### config.mk
export PLATFORM = ihp-sg13g2
export DESIGN_NAME = mem_access_ctrl
export DESIGN_NICKNAME = d
export VERILOG_FILES = /design/src/rtl/mem_access_ctrl_pkg.sv /design/src/rtl/mem_access_ctrl_lane.sv /design/src/rtl/mem_access_ctrl.sv
export SDC_FILE = /design/constraint.sdc
export NUM_CORES = 1
export LEC_CHECK = 0
export BUFFER_PORTS_ARGS = -buffer_cell sg13g2_buf_2
export CAP_MARGIN = 0
export CORE_MARGIN = 22
export CORE_UTILIZATION = 48
export CTS_CLUSTER_DIAMETER = 50
export DETAILED_ROUTE_END_ITERATION = 10
export GPL_ROUTABILITY_DRIVEN = 0
export GPL_TIMING_DRIVEN = 0
export PLACE_DENSITY_LB_ADDON = 0.1
export SYNTH_ARGS = -nofsm -noshare
export SYNTH_HDL_FRONTEND = slang
export SYNTH_SLANG_ARGS = --single-unit
### constraint.sdc
create_clock -name clk -period 2.3 [get_ports clk]
set_clock_uncertainty 0.2 [all_clocks]
set_input_delay 0.23 -clock clk [delete_from_list [all_inputs] [get_ports clk]]
set_output_delay 0.23 -clock clk [all_outputs]
set_load 0.1 [all_outputs]
### src/rtl/mem_access_ctrl_pkg.sv
// Shared size codes and FSM state encoding for the data-memory access controller.
package mem_access_ctrl_pkg;

  localparam logic [1:0] SZ_BYTE = 2'b00;
  localparam logic [1:0] SZ_HALF = 2'b01;
  localparam logic [1:0] SZ_WORD = 2'b10;
  localparam logic [1:0] SZ_RSVD = 2'b11;

  typedef enum logic [2:0] {
    ST_IDLE  = 3'd0,
    ST_RD    = 3'd1,
    ST_MERGE = 3'd2,
    ST_WR    = 3'd3,
    ST_DONE  = 3'd4,
    ST_ERR   = 3'd5
  } state_t;

endpackage

### src/rtl/mem_access_ctrl_lane.sv
// Combinational lane extract (sign/zero extended) and byte/half lane insert,
// shared by the load and read-modify-write store paths.
module mem_access_ctrl_lane
  import mem_access_ctrl_pkg::*;
(
  input  logic [1:0]  size,
  input  logic        sign_ext,
  input  logic [1:0]  byte_off,
  input  logic [31:0] word,
  input  logic [15:0] wdata,
  output logic [31:0] load_val,
  output logic [31:0] merged
);

  logic [7:0]  lane_b;
  logic [15:0] lane_h;

  always_comb begin
    lane_b   = word[{byte_off, 3'b000} +: 8];
    lane_h   = byte_off[1] ? word[31:16] : word[15:0];
    load_val = word;
    merged   = word;
    if (size == SZ_BYTE) begin
      load_val = {{24{sign_ext & lane_b[7]}}, lane_b};
      merged[{byte_off, 3'b000} +: 8] = wdata[7:0];
    end else if (size == SZ_HALF) begin
      load_val = {{16{sign_ext & lane_h[15]}}, lane_h};
      if (byte_off[1]) merged[31:16] = wdata;
      else             merged[15:0]  = wdata;
    end
  end

endmodule

### src/rtl/mem_access_ctrl.sv
// Load/store initiator for the 4 KB word-addressed data memory; sub-word
// stores are done by read-modify-write, bad accesses abort with addr_err.
//
// state | meaning
// IDLE  | waiting for req; inputs latched and checked on acceptance
// RD    | load: read word, extract lane into rdata
// MERGE | sub-word store: read word, insert lane into dm_din
// WR    | dm_we asserted for this single cycle
// DONE  | done pulse
// ERR   | done + addr_err pulse, memory untouched
module mem_access_ctrl
  import mem_access_ctrl_pkg::*;
#(
  parameter logic [31:0] ADDR_LIMIT = 32'h0000_1000
) (
  input  logic        clk,
  input  logic        rst,
  input  logic        req,
  input  logic        wr,
  input  logic [1:0]  size,
  input  logic        sign_ext,
  input  logic [31:0] addr,
  input  logic [31:0] wdata,
  output logic        busy,
  output logic        done,
  output logic        addr_err,
  output logic [31:0] rdata,
  output logic [9:0]  dm_addr,
  output logic [31:0] dm_din,
  output logic        dm_we,
  input  logic [31:0] dm_dout
);

  state_t      state;
  logic [1:0]  size_q;
  logic        sign_q;
  logic [1:0]  off_q;
  logic [15:0] wdata_q;
  logic        acc_err;
  logic [31:0] load_val;
  logic [31:0] merged;

  always_comb begin
    acc_err = (size == SZ_RSVD) ||
              (size == SZ_HALF && addr[0]) ||
              (size == SZ_WORD && addr[1:0] != 2'b00) ||
              (addr >= ADDR_LIMIT);
  end

  mem_access_ctrl_lane u_lane (
    .size     (size_q),
    .sign_ext (sign_q),
    .byte_off (off_q),
    .word     (dm_dout),
    .wdata    (wdata_q),
    .load_val (load_val),
    .merged   (merged)
  );

  // Decoded from state so an async reset during WR kills the write at once.
  assign dm_we = (state == ST_WR);

  always_ff @(posedge clk or posedge rst) begin
    if (rst) begin
      state    <= ST_IDLE;
      busy     <= 1'b0;
      done     <= 1'b0;
      addr_err <= 1'b0;
      rdata    <= '0;
      dm_din   <= '0;
      dm_addr  <= '0;
      size_q   <= SZ_BYTE;
      sign_q   <= 1'b0;
      off_q    <= '0;
      wdata_q  <= '0;
    end else begin
      done     <= 1'b0;
      addr_err <= 1'b0;
      case (state)
        ST_IDLE: begin
          if (req) begin
            busy    <= 1'b1;
            size_q  <= size;
            sign_q  <= sign_ext;
            off_q   <= addr[1:0];
            wdata_q <= wdata[15:0];
            if (acc_err) begin
              state    <= ST_ERR;
              done     <= 1'b1;
              addr_err <= 1'b1;
            end else begin
              dm_addr <= addr[11:2];
              if (!wr) begin
                state <= ST_RD;
              end else if (size == SZ_WORD) begin
                dm_din <= wdata;
                state  <= ST_WR;
              end else begin
                state <= ST_MERGE;
              end
            end
          end
        end
        ST_RD: begin
          rdata <= load_val;
          done  <= 1'b1;
          state <= ST_DONE;
        end
        ST_MERGE: begin
          dm_din <= merged;
          state  <= ST_WR;
        end
        ST_WR: begin
          done  <= 1'b1;
          state <= ST_DONE;
        end
        default: begin
          busy  <= 1'b0;
          state <= ST_IDLE;
        end
      endcase
    end
  end

endmodule

Yosys cells after proc, flatten, opt, wreduce, memory -nomap -nowiden
Cells that the tools add are included.
{"block": "word_totals", "register_bits": 101, "in_bits": 103}
{"block": "classes", "muxes": 24, "bitwise": 4, "n_lt_le_gt_ge": 1, "eq_ne": 11, "n_shift": 3, "n_reduce_logical": 15, "addsub": 1}
{"op": "$mux W32", "n": 8}
{"op": "$pmux W32 S2", "n": 1}
{"op": "$mux W16", "n": 3}
{"op": "$bwmux W32", "n": 1}
{"op": "$ge A32 B13 Y1 const B", "n": 1}
{"op": "$shift A8 B7 Y32 const A", "n": 1}
{"op": "$shiftx A32 B6 Y8", "n": 1}
{"op": "$shiftx A8 B7 Y32", "n": 1}
{"op": "$pmux W3 S3", "n": 1}
{"op": "$ne A2 B2 Y1 const B", "n": 4}
{"op": "$neg A5 Y7", "n": 1}
{"op": "$eq A3 B2 Y1 const B", "n": 2}
{"op": "$mux W3", "n": 2}
{"op": "$mux W1", "n": 5}
{"op": "$reduce_and A5 Y1", "n": 1}
{"op": "$eq A2 B1 Y1 const B", "n": 2}
{"op": "$eq A2 B2 Y1 const B", "n": 2}
{"op": "$pmux W1 S2", "n": 2}
{"op": "$reduce_and A2 Y1", "n": 2}
{"op": "$reduce_bool A2 Y1", "n": 2}
{"op": "$eq A3 B1 Y1 const B", "n": 1}
{"op": "$logic_not A3 Y1", "n": 1}
{"op": "$logic_or A1 B1 Y1", "n": 3}
{"op": "$reduce_and A3 Y1", "n": 1}
{"op": "7 further kinds", "n": 10}

Longest topological paths before layout
Gate-level depths: netlist (run 1).
{"block": "depth", "ltp_word": 8, "ltp_mapped": 8, "depth_no_buf": 5}

Cells and area by module
From an unflattened synthesis (run 1), not the netlist that was laid out.
{"block": "unflattened", "cells_unflattened": 503, "area_unflattened_um2": 9790.5}
{"module": "mem_access_ctrl", "area_per_inst_um2": 7590.2, "seq_area_each_um2": 4947.9, "cells_per_inst": 317, "instances": 1}
{"module": "mem_access_ctrl_lane", "area_per_inst_um2": 2200.3, "seq_area_each_um2": 0.0, "cells_per_inst": 186, "instances": 1}

Worst setup path before layout (run 1)
Ideal clock, no wire load.
{"block": "synth_path", "path_kind": "input port to flip-flop", "start": "input addr[14]", "end": "register dm_din[0]", "n_path_buf": 2, "t_arrival_ns": 1.011, "required_ns": 1.976, "setup_ns": 0.124, "slack_ns": 0.965, "path_stages": 7, "cell_sequence": "nor4_2 > nand2_2 > nor4_1 > o21ai_1 > buf_4 > buf_16 > mux2_1"}
{"block": "synth_between", "elab_chain_len": 4}
{"item": "from (decl)", "line_no": "mem_access_ctrl.sv:22", "rtl": "input logic [31:0] addr,"}
{"item": "$ge A32 B13 Y1", "line_no": "mem_access_ctrl.sv:47", "rtl": "(addr >= ADDR_LIMIT);"}
{"item": "$logic_or A1 B1 Y1", "line_no": "mem_access_ctrl.sv:46", "rtl": "(size == SZ_WORD && addr[1:0] != 2'b00) ||"}
{"item": "$ne A2 B2 Y1 (no source line)"}
{"item": "$reduce_and A5 Y1 (no source line)"}
{"item": "to (signal assigned)", "line_no": "mem_access_ctrl.sv:96", "rtl": "dm_din <= wdata;"}
{"item": "to (signal assigned)", "line_no": "mem_access_ctrl.sv:110", "rtl": "dm_din <= merged;"}
{"item": "to (decl)", "line_no": "mem_access_ctrl.sv:29", "rtl": "output logic [31:0] dm_din,"}
Every way passes these cells.
A chain may end at the register's enable or synchronous reset.

Worst setup path in the final report (run 1)
{"block": "layout_path", "start": "register off_q[0]", "end": "register dm_din[10]"}
{"block": "layout_between", "elab_chain_len": 5, "elab_cells_between_ends": 6, "cone_classes": "add/sub (1); shift (2); mux (3)"}
{"item": "from (decl)", "line_no": "mem_access_ctrl.sv:37", "rtl": "logic [1:0] off_q;"}
{"item": "from (signal assigned)", "line_no": "mem_access_ctrl.sv:85", "rtl": "off_q <= addr[1:0];"}
{"item": "$neg A5 Y7 (*)", "line_no": "mem_access_ctrl_lane.sv:25", "rtl": "merged[{byte_off, 3'b000} +: 8] = wdata[7:0];"}
{"item": "$shiftx A8 B7 Y32 or $shift A8 B7 Y32 (tied branches)", "line_no": "mem_access_ctrl_lane.sv:25"}
{"item": "$bwmux W32 (*)", "line_no": "mem_access_ctrl_lane.sv:25"}
{"item": "$mux W32 (*)", "line_no": "mem_access_ctrl_lane.sv:23", "rtl": "if (size == SZ_BYTE) begin"}
{"item": "$pmux W32 S2 (*)", "line_no": "mem_access_ctrl.sv:79", "rtl": "case (state)"}
Mark *: on every way between the ends. The rest lies on a longest branch, timed or not.

==> results of run 1 <==
-- sequential cells by signal (all words and copies together) (netlist names) --
| signal | count |
|---|---|
| size_q | 2 |
| done | 1 |
| off_q | 2 |
| rdata | 32 |
| addr_err | 1 |
| sign_q | 1 |
| busy | 1 |
| dm_addr | 10 |
| wdata_q | 16 |
| dm_din | 32 |
| state | 3 |
-- layout by cell type (no fill, tap or decap), types with 2 or more instances in the layout --
| master | count |
|---|---|
| nor2b_2 | 3 |
| dlygate4sd3_1 | 61 |
| mux2_1 | 110 |
| a21oi_1 | 26 |
| nor2_2 | 2 |
| buf_4 | 10 |
| nor2_1 | 20 |
| o21ai_1 | 37 |
| nor3_1 | 10 |
| nand2_1 | 40 |
| inv_1 | 41 |
| nand2_2 | 2 |
| and2_1 | 4 |
| nand2b_1 | 24 |
| dfrbpq_1 | 101 |
| nor4_2 | 5 |
| buf_2 | 194 |
| buf_16 | 19 |
| nor2b_1 | 12 |
| a22oi_1 | 34 |
| a21o_1 | 8 |
| buf_8 | 3 |
| nand3_1 | 36 |
| or3_1 | 7 |
| buf_1 | 70 |
-- cell type report --
class	instances	area (um2)
flip-flops and latches	101	4948
multi-input cells	386	4634
clock buffers	17	749.3
plain buffers	45	571.5
clock inverters	11	59.88
inverters	31	170.6
fillers	998	6875
repair buffers	295	3021
-- through the flow --
stage                     cells  power, mW  area [um2]
after global routing        886      7.216       14150
after detailed placement    797      5.312       12350
final                       886      6.969       14150
after global placement      743      5.230       11960
after floorplan             563      4.705       10320
after CTS                   885      6.988       14140
-- logic make-up (layout without fill, tap and decap cells) --
group	Yosys count	in the layout	synth area share
AOI/OAI and AO/OA	106	106	0.1024
buffers and inverters	76	399	0.07173
DFF	101	101	0.4794
muxes	111	111	0.1971
and+or+nand+nor	169	169	0.1494
-- repair_timing --
item,4_1_cts,5_1_grt
hold buffers,60,1
hold endpoints to repair,62,1
endpoints found under the setup margin,0,0
-- synth_stat cells, drive strengths merged --
master,number
or3,7
dfrbpq,101
nor2b,15
and2,4
or2,1
nor2,22
nand3,36
mux4,1
nor3,11
nor4,6
a221oi,1
a22oi,34
nand4,1
o21ai,37
a21o,8
a21oi,26
buf,45
inv,31
nand2,42
mux2,110
nand2b,24
-- worst max path at each step --
stage	from	end	slack, ps	depth (start not counted)
3_5_place_dp	off_q[0]	dm_din[10]	420	11
5_1_grt	off_q[0]	dm_din[11]	290	11
4_1_cts	off_q[0]	dm_din[10]	430	11
3_3_place_gp	rst	rdata[10]	350	2
2_1_floorplan	rst	addr_err	780	1
6_report	off_q[0]	dm_din[10]	400	11
-- critical path: cells and delay by family, from the launching register on --
| family | cells | cell delay, ps |
|---|---|---|
| buf+inv | 6 | 840 |
| compound gates | 3 | 360 |
| flops | 1 | 170 |
| mux | 1 | 110 |
| simple gates | 1 | 90 |
-- power groups by stage --
stage	clock network, mW	logic [mW]	registers (mW)
floorplan	0	0.818	3.89
global placement	0	2.19	3.04
detailed placement	0	2.27	3.04
CTS	1.62	2.34	3.02
global route	1.69	2.47	3.05
finish	1.60	2.35	3.02
-- per-layer routing --
metal	track usage	part of all wire	vias to the layer above
Metal1	-	-	2703
Metal2	0.2681	0.51	2492
Metal3	0.1701	0.45	199
Metal4	0.003336	0.045	4
Metal5	0	0.0013	-
==> results.md, run 1 <==
- Status: finished with violations
- Failing checks: fanout limit
- Post-synth top area share: 0.4794
- Area Overhead vs Synth: 37.12%
- Hold Crit Class: primary input to flip-flop
- Root buffer cell: buf_8
- Avg Vias per Cell: 6.093
- Initial Util: 0.4909
- Combinational Power Share: 0.337
- Final setup fails: 0
- Psw: roughly 2.3 mW
- Synth top area cells: dfrbpq_1 (48%), mux2_1 (19%), a22oi_1 (3.6%)
- Vias in the first global route: ~5,600
- CP max stage delay: 190 ps
- CP most frequent cell: buf_1
- DRT Wirelength: ~30,000 um
- Synth area leader: dfrbpq_1
- Yosys warning count: 1
- R2R Setup Slk: about 400 ps
- # resized after CTS: 0
- Max Buffers Root-to-Sink: 2
- Die Wd: 190.6 um
- Slew Viols, Final: 0
- Crit-path cells: buf_4 -> buf_1 -> nand2b_1 -> buf_4 -> buf_1 -> buf_2 -> buf_1 -> o21ai_1 -> a22oi_1 -> a21oi_1 -> mux2_1
- CTS tree: done
- Worst hold margin: ~12 ps
- Unique masters post-synth: 30
- Metal2 Routed Length: 14,980 um
- Reg2Reg Depth: 11
- Crit path max-delay cell type: buf_1
- Critical path class: flip-flop to flip-flop
- PD cells: about 500 mW/mm2
- Peak supply drop: around 12,000 uV
- WL/cell: roughly 33 um
- Share of cells above drive strength 1: 0.2709
- Max capacitance violation total: 0
- Worst r2r src: off_q[0]
- Mean area per synthesized cell: around 18 um2
- Metal4 routed WL: about 1300 um
- Clk sinks: between 100 and 150
- R2R Path End: dm_din[10]
- Fin Setup TNS: 0 ps
- Num rows: 38
- Sequential power share: 0.434
- Tmin final: around 1900 ps
- H-tree depth: 4
- Dpl ws: between 400 and 500 ps
- Pins over their fanout limit: 1
- Worst-Margin Slew: approximately 310 ps
- Gate Count Post-Synth: ~560
- Post-DP HPWL: ~24,000 um
- ANT nets after route: 0
- RSZ-0062 raised after global routing: false
- Initial antenna violation count: 0
- # port buffers: 180
- Nets: 980
- Type of destination of the critical path: flip-flop
- DRC viols: 0
- TritonRoute pass-1 iters: 4
- HP Start: dm_dout[8]
- Total GRT Usage: 0.1075
- Switch share: 0.3297
- Area of the mapped netlist: between 0.01 and 0.015 mm2
- Pleak: between 500 and 600 nW
- Critical path startpoint category: flip-flop
- Fmax: roughly 530 MHz
- Slew headroom: 0.8753
- Post-synthesis sequential area ratio: 0.4794
- Die footprint: between 0.03 and 0.04 mm2
- Setup WS post-layout: 399.2 ps
- Wire length on Metal3: about 13,000 um
- Die height: roughly 190 um
- Worst path arrival time: between 1500 and 2000 ps
- N_diodes: 0
- Syn Nets: ~670
- Crit-path max FO: 8
- Core Area: between 0.02 and 0.025 mm2
- WHS Path Cells: 3
- Internal cell power: around 4.7 mW
- Worst-Skew Late Latency: about 300 ps
- Crit path required time: between 2000 and 2500 ps
- GR Overflow Total: 0
- Starting DRT DRC Count: between 300 and 400
- Clock power share: 0.229
- Fin. Hold Viols: 0
- Well tap count: 0
- Largest net degree at the start of global routing: 17
- Final core occ: 0.6731
- Setup bufs post-CTS: 0
- First-pass GRT wire length: roughly 43,000 um
- Fin crit share: 0.8264
- Io pins: 181
- Reg clk slew, reported paths: 30 ps
- CTS buffer count: 17
- DR vias: about 5,400
- Synthesized flop and latch total: between 100 and 150
- Hold Path End: rdata[8]
Note: power is estimated with default switching activity, not from simulation.
==> inputs of run 2 (changes only) <==
Clock period 2.3 ns to 1.7 ns, I/O delays scaled along.
==> results.md, run 2 (synthesized netlist as in run 1, its figures left out) <==
- Status: finished with violations (unchanged)
- Failing checks: fanout limit (unchanged)
- Critical path startpoint category: flip-flop (unchanged)
- Pleak: 537.2 nW (was 549.4 nW)
- TritonRoute pass-1 iters: 4 (unchanged)
- Vias in the first global route: 5,718 (was 5,603)
- Initial antenna violation count: 0 (unchanged)
- Peak supply drop: 16,450 uV (was 11,650 uV)
- CP startpoint: state[0] (was off_q[0])
- RSZ-0062 raised after global routing: false (unchanged)
- Most common library cell in the layout ignoring fill and taps: buf_2 (unchanged)
- GR Overflow Total: 0 (unchanged)
- Clk sinks: 101 (unchanged)
- Die height: 190.6 um (unchanged)
- Well tap count: 0 (unchanged)
- Fin crit share: 0.9689 (was 0.8264)
- Share of cells above drive strength 1: 0.2884 (was 0.2709)
- GR Util Metal4: 0.002348 (was 0.003336)
- Fin. Hold Viols: 0 (unchanged)
- Worst r2r src: state[0] (was off_q[0])
- Type of destination of the critical path: flip-flop (unchanged)
- Fin Setup TNS: 0 ps (unchanged)
- Reg clk slew, reported paths: 30 ps (about the same)
- Post-DP HPWL: 23,590 um (unchanged)
- Worst-Margin Slew: 313.9 ps (was 312.6 ps)
- CTS tree: done (unchanged)
- DRT Wirelength: 30,030 um (was 29,560 um)
- Num rows: 38 (unchanged)
- Die Wd: 190.6 um (unchanged)
- Pins over their fanout limit: 1 (unchanged)
- Tmin final: 1647 ps (was 1901 ps)
- Hold Crit Class: primary input to flip-flop (unchanged)
- Placed insts: 797 (unchanged)
- Initial Util: 0.4909 (unchanged)
- Area Overhead vs Synth: 40.69% (was 37.12%)
- R2R Setup Slk: 50 ps (was 400 ps)
- Wire length on Metal3: 13,360 um (was 13,200 um)
- GRT busiest layer: Metal2 (unchanged)
- DR vias: 5,511 (was 5,398)
- Commonest non-fill, non-tap cells in the layout: buf_2 (208), mux2_1 (110), dfrbpq_1 (101) (was buf_2 (194), mux2_1 (110), dfrbpq_1 (101))
- Grt Metal2 use: 0.2743 (was 0.2681)
- Metal4 routed WL: 1359 um (was 1330 um)
- CTS buffer count: 17 (unchanged)
- N_diodes: 0 (unchanged)
- Total GRT Usage: 0.1092 (was 0.1075)
- First-pass GRT wire length: 43,960 um (was 43,120 um)
- Largest net degree at the start of global routing: 17 (unchanged)
- Max capacitance violation total: 0 (unchanged)
- Final std cells w/o fill: 905 (was 886)
- PD cells: 653.9 mW/mm2 (was 492.4 mW/mm2)
- Setup crit end: rdata[27] (was dm_din[10])
- Post-route design area: 0.01452 mm2 (was 0.01415 mm2)
- Slew Viols, Final: 0 (unchanged)
- Crit-path max FO: 8 (unchanged)
- Nets: 999 (was 980)
- Setup WS post-layout: 52.83 ps (was 399.2 ps)
- H-tree depth: 4 (unchanged)
- WL/cell: 33.18 um (was 33.36 um)
- Crit path required time: 1680 ps (was 2280 ps)
- # port buffers: 180 (unchanged)
- R2R Path End: rdata[27] (was dm_din[10])
- Starting DRT DRC Count: 327 (was 311)
- Largest regs: dm_din (32), rdata (32), wdata_q (16) (unchanged)
- Slew headroom: 0.8748 (was 0.8753)
- Worst-Skew Late Latency: 300 ps (about the same)
- Core Area: 0.02103 mm2 (unchanged)
- Io pins: 181 (unchanged)
- Metal2 Routed Length: 15,310 um (was 14,980 um)
- Max Buffers Root-to-Sink: 2 (unchanged)
- Dpl ws: -181.0 ps (was 419.0 ps)
- Critical path class: flip-flop to flip-flop (unchanged)
- Avg Vias per Cell: 6.090 (was 6.093)
- ANT nets after route: 0 (unchanged)
- Grt Metal3 use: 0.1722 (was 0.1701)
- Reg2Reg Depth: 10 (was 11)
- Root buffer cell: buf_8 (unchanged)
- DRC viols: 0 (unchanged)
- Worst path arrival time: 1630 ps (was 1880 ps)
- Area after DPL: 0.01235 mm2 (unchanged)
- Fmax: 607.1 MHz (was 526.1 MHz)
- Die footprint: 0.03635 mm2 (unchanged)
- Final setup fails: 0 (unchanged)
## run 2: cell types whose count changed in the layout (fill, tap and decap cells not counted), sizes merged
| cell | previous run | this run |
|---|---|---|
| dlygate4sd3 | 61 | 78 |
| buf | 296 | 298 |
## run 2: repair_timing
| item | CTS | global route |
|---|---|---|
| setup buffers | 0 | 2 |
| pin swaps | 0 | 3 |
| hold buffers | 77 | 1 |
| setup endpoints to repair | 32 | 62 |
| gates cloned | 0 | 0 |
| hold endpoints to repair | 92 | 1 |
| gates resized for setup | 5 | 20 |
## run 2: how the worst min path moves through the flow
stage               startpoint    endpoint  cells after the start
CTS                  wdata[17]  dm_din[17]                      3
global route        dm_dout[4]    rdata[4]                      5
detailed placement    rdata[7]    rdata[7]                      2
finish              dm_dout[4]    rdata[4]                      5
floorplan                   wr    state[1]                      2
global placement      rdata[7]    rdata[7]                      2
## run 2: layer usage
| metal | part of all wire | vias to the layer above |
|---|---|---|
| Metal1 | - | 2737 |
| Metal2 | 0.51 | 2576 |
| Metal3 | 0.44 | 196 |
| Metal4 | 0.045 | 2 |
| Metal5 | 0.000067 | - |
## run 2: metrics by stage
step           power (mW)  hold slack [ps]    util
5_1_grt             9.825            15.54  0.6906
4_1_cts             9.482            2.656  0.6859
2_1_floorplan       6.365            88.86       -
3_3_place_gp        7.075            77.06  0.5686
6_report            9.497            35.01  0.6906
3_5_place_dp        7.187            78.60  0.5872
## run 2: cell type report
| type | count | area [um2] |
|---|---|---|
| Clock buffer | 17 | 749.3 |
| Clock inverter | 11 | 59.88 |
| Fill cell | 962 | 6506 |
| Buffer | 45 | 573.4 |
| Inverter | 31 | 170.6 |
| Multi-Input combinational cell | 386 | 4656 |
| Sequential cell | 101 | 4948 |
| Timing Repair Buffer | 314 | 3366 |
## run 2: worst max-delay path, cell delays in order (launching register included)
cell,delay (ps)
dfrbpq_1,200
nor2b_2,150
nor2b_2,140
buf_2,90
buf_2,120
nand4_1,120
or2_1,120
buf_4,100
buf_8,80
buf_1,140
nand3_1,60
## run 2: report_power, final
part           total, mW  internal, mW  switching (mW)
clock network       2.17          1.43           0.738
registers           4.09          3.88           0.212
logic               3.24          1.06            2.18
==> inputs of run 3 (changes only) <==
Settings changed: ABC_AREA set to 1, CORE_UTILIZATION 48 to 49.
==> results.md, run 3 <==
- Reg clk slew, reported paths: 30 ps (about the same)
- Avg Vias per Cell: 5.847 (was 6.090)
- Critical path startpoint category: flip-flop (unchanged)
- Fin. Hold Viols: 1 (was 0)
- Post-synth top flop: dfrbpq_1 (unchanged)
- Top-count cell post-synth: dfrbpq_1 (was mux2_1)
- Reg2Reg Depth: 13 (was 10)
- Area of the mapped netlist: 0.01063 mm2 (was 0.01032 mm2)
- Hold Crit Class: primary input to flip-flop (unchanged)
- WL/cell: 29.20 um (was 33.18 um)
- Synth top area cells: dfrbpq_1 (47%), nand2_2 (7.6%), nand2_1 (6.4%) (was dfrbpq_1 (48%), mux2_1 (19%), a22oi_1 (3.6%))
- Well tap count: 0 (unchanged)
- Area Overhead vs Synth: 39.70% (was 40.69%)
- Fmax: 620.4 MHz (was 607.1 MHz)
- Commonest non-fill, non-tap cells in the layout: buf_2 (205), dfrbpq_1 (101), nand2_1 (93) (was buf_2 (208), mux2_1 (110), dfrbpq_1 (101))
- Fillers: 1,038 (was 962)
- Status: finished with violations (unchanged)
- Io pins: 181 (unchanged)
- Most common library cell in the layout ignoring fill and taps: buf_2 (unchanged)
- Type of destination of the critical path: flip-flop (unchanged)
- Fin Setup TNS: 0 ps (unchanged)
- Post-synth top area share: 0.4657 (was 0.4794)
- Gate Count Post-Synth: 726 (was 563)
- Max Buffers Root-to-Sink: 2 (unchanged)
- Largest net degree at the start of global routing: 17 (unchanged)
- Die Wd: 191.3 um (was 190.6 um)
- GR Overflow Total: 0 (unchanged)
- Max capacitance violation total: 0 (unchanged)
- Crit path required time: 1680 ps (about the same)
- N_diodes: 0 (unchanged)
- Pins over their fanout limit: 1 (unchanged)
- Nets: 1,167 (was 999)
- Final std cells w/o fill: 1,073 (was 905)
- Worst path arrival time: 1590 ps (was 1630 ps)
- Largest regs: dm_din (32), rdata (32), wdata_q (16) (unchanged)
- Num rows: 38 (unchanged)
- DR vias: 6,274 (was 5,511)
- Initial Util: 0.5037 (was 0.4909)
- Peak supply drop: 9759 uV (was 16,450 uV)
- H-tree depth: 4 (unchanged)
- Final setup fails: 0 (unchanged)
- Post-DP HPWL: 24,900 um (was 23,590 um)
- Die height: 191.3 um (was 190.6 um)
- Syn Nets: 829 (was 666)
- Failing checks: hold timing, fanout limit (was fanout limit)
- Fin crit share: 0.9481 (was 0.9689)
- Synth area leader: dfrbpq_1 (unchanged)
- DRC viols: 0 (unchanged)
- Slew Viols, Final: 0 (unchanged)
- Worst-Skew Late Latency: 300 ps (about the same)
- Pleak: 511.2 nW (was 537.2 nW)
- Initial antenna violation count: 0 (unchanged)
- Most frequent cells after synthesis: dfrbpq_1 (101), nand2_1 (93), inv_1 (74), nand2_2 (74), nor2_1 (71) (was mux2_1 (110), dfrbpq_1 (101), nand2_1 (40))
- Starting DRT DRC Count: 377 (was 327)
- Die footprint: 0.03658 mm2 (was 0.03635 mm2)
- RSZ-0062 raised after global routing: false (unchanged)
- Vias in the first global route: 6,437 (was 5,718)
- Mean area per synthesized cell: 14.64 um2 (was 18.33 um2)
- Post-synthesis sequential area ratio: 0.4657 (was 0.4794)
- Placed insts: 961 (was 797)
- Unique masters post-synth: 27 (was 30)
- Yosys warning count: 1 (unchanged)
- Share of cells above drive strength 1: 0.3420 (was 0.2884)
- Tmin final: 1612 ps (was 1647 ps)
- Slew headroom: 0.8820 (was 0.8748)
- Clk sinks: 101 (unchanged)
- Total GRT Usage: 0.1145 (was 0.1092)
- Synthesized flop and latch total: 101 (unchanged)
- CTS tree: done (unchanged)
- Worst hold margin: -0.2513 ps (was 35.01 ps)
- Critical path class: flip-flop to flip-flop (unchanged)
- DRT Wirelength: 31,330 um (was 30,030 um)
- # port buffers: 180 (unchanged)
- WHS Path Cells: 5 (unchanged)
- First-pass GRT wire length: 46,720 um (was 43,960 um)
- Crit-path max FO: 8 (unchanged)
- ANT nets after route: 0 (unchanged)
- Root buffer cell: buf_8 (unchanged)
- PD cells: 720.7 mW/mm2 (was 653.9 mW/mm2)
- CTS buffer count: 17 (unchanged)
- TritonRoute pass-1 iters: 5 (was 4)
- Core Area: 0.02110 mm2 (was 0.02103 mm2)
- Worst-Margin Slew: 295.8 ps (was 313.9 ps)
==> run 3: cell types whose count changed in the layout (fill, tap and decap cells not counted), moves of 13 or more <==
| cell | change |
|---|---|
| mux2_1 | -104 |
| nand2_2 | +72 |
| nor2_1 | +51 |
| nand2b_1 | -15 |
| nand2_1 | +53 |
| inv_1 | +42 |
| a221oi_1 | +15 |
| inv_2 | +13 |
| nor2_2 | +21 |
| a21oi_1 | +28 |
==> run 3: cell type report <==
type | instances | area (um2) | area share
flip-flops and latches | 101 | 4948 | 0.3333
multi-input cells | 493 | 4614 | 0.3108
repair buffers | 319 | 3406 | 0.2294
clock buffers | 17 | 749.3 | 0.05048
plain buffers | 43 | 535.2 | 0.03605
inverters | 89 | 533.4 | 0.03593
clock inverters | 11 | 59.88 | 0.004033
==> run 3: logic make-up after synthesis <==
kind of cell	after synthesis	share of synthesized area
compound gates	146	0.1394
buf+inv	132	0.1002
flops	101	0.4657
mux	6	0.01025
simple gates	341	0.2845
==> run 3: worst max-delay path, stage by stage, from the launching register on <==
cell and delay (ps):
dfrbpq_1 190, buf_8 80, buf_4 110, inv_2 60, nor2_2 80, nand2_2 80, buf_4 110, inv_4 40
buf_8 70, buf_4 110, nand2_1 50, a22oi_1 110, nand3_1 140, nand2_2 50
==> run 3: repair_timing <==
action,4_1_cts,5_1_grt
setup buffers,1,6
endpoints found under the setup margin,18,51
hold buffers,77,0
endpoints found under the hold margin,82,0
pin swaps,1,11
gates resized for setup,5,16
==> run 3: worst paths after layout <==
| kind | start | slack, ps | endpoint |
|---|---|---|---|
| max in group asynchronous | rst | 620 | rdata[25] |
| min | wdata[17] | -0.3 | dm_din[17] |
| min in group asynchronous | rst | 60 | dm_din[3] |
| max | off_q[1] | 90 | dm_din[16] |
| min reg2reg | dm_din[5] | 90 | dm_din[5] |
| max reg2reg | off_q[1] | 90 | dm_din[16] |
==> run 3: where the power goes <==
part	total, mW	internal [mW]	switching [mW]
Clock	2.16	1.43	0.728
Combinational	4.12	1.25	2.87
Sequential	4.43	4.12	0.308
Total	10.7	6.79	3.91
==> run 3: per-stage QoR <==
| step | setup WS [ps] | cell area, um2 | power (mW) | utilization | hold WS (ps) |
|---|---|---|---|---|---|
| detailed placement | -186.2 | 12660 | 8.303 | 0.6001 | 78.27 |
| CTS | 12.87 | 14740 | 10.63 | 0.6988 | 2.844 |
| global route | 6.200 | 14850 | 11.10 | 0.7036 | 8.733 |
| global placement | -162.6 | 12260 | 8.131 | 0.5812 | 76.06 |
| floorplan | 238.9 | 10630 | 7.263 | - | 68.59 |
| finish | 88.19 | 14850 | 10.70 | 0.7036 | -0.2513 |
==> run 3: per-layer routing <==
layer | wire [um] | up-vias | GRT usage
Metal2 | 15920 | 2911 | 0.2860
Metal3 | 14110 | 225 | 0.1815
Metal4 | 1246 | 8 | 0.002702
Metal1 | - | 3130 | -
Metal5 | 56 | - | 0
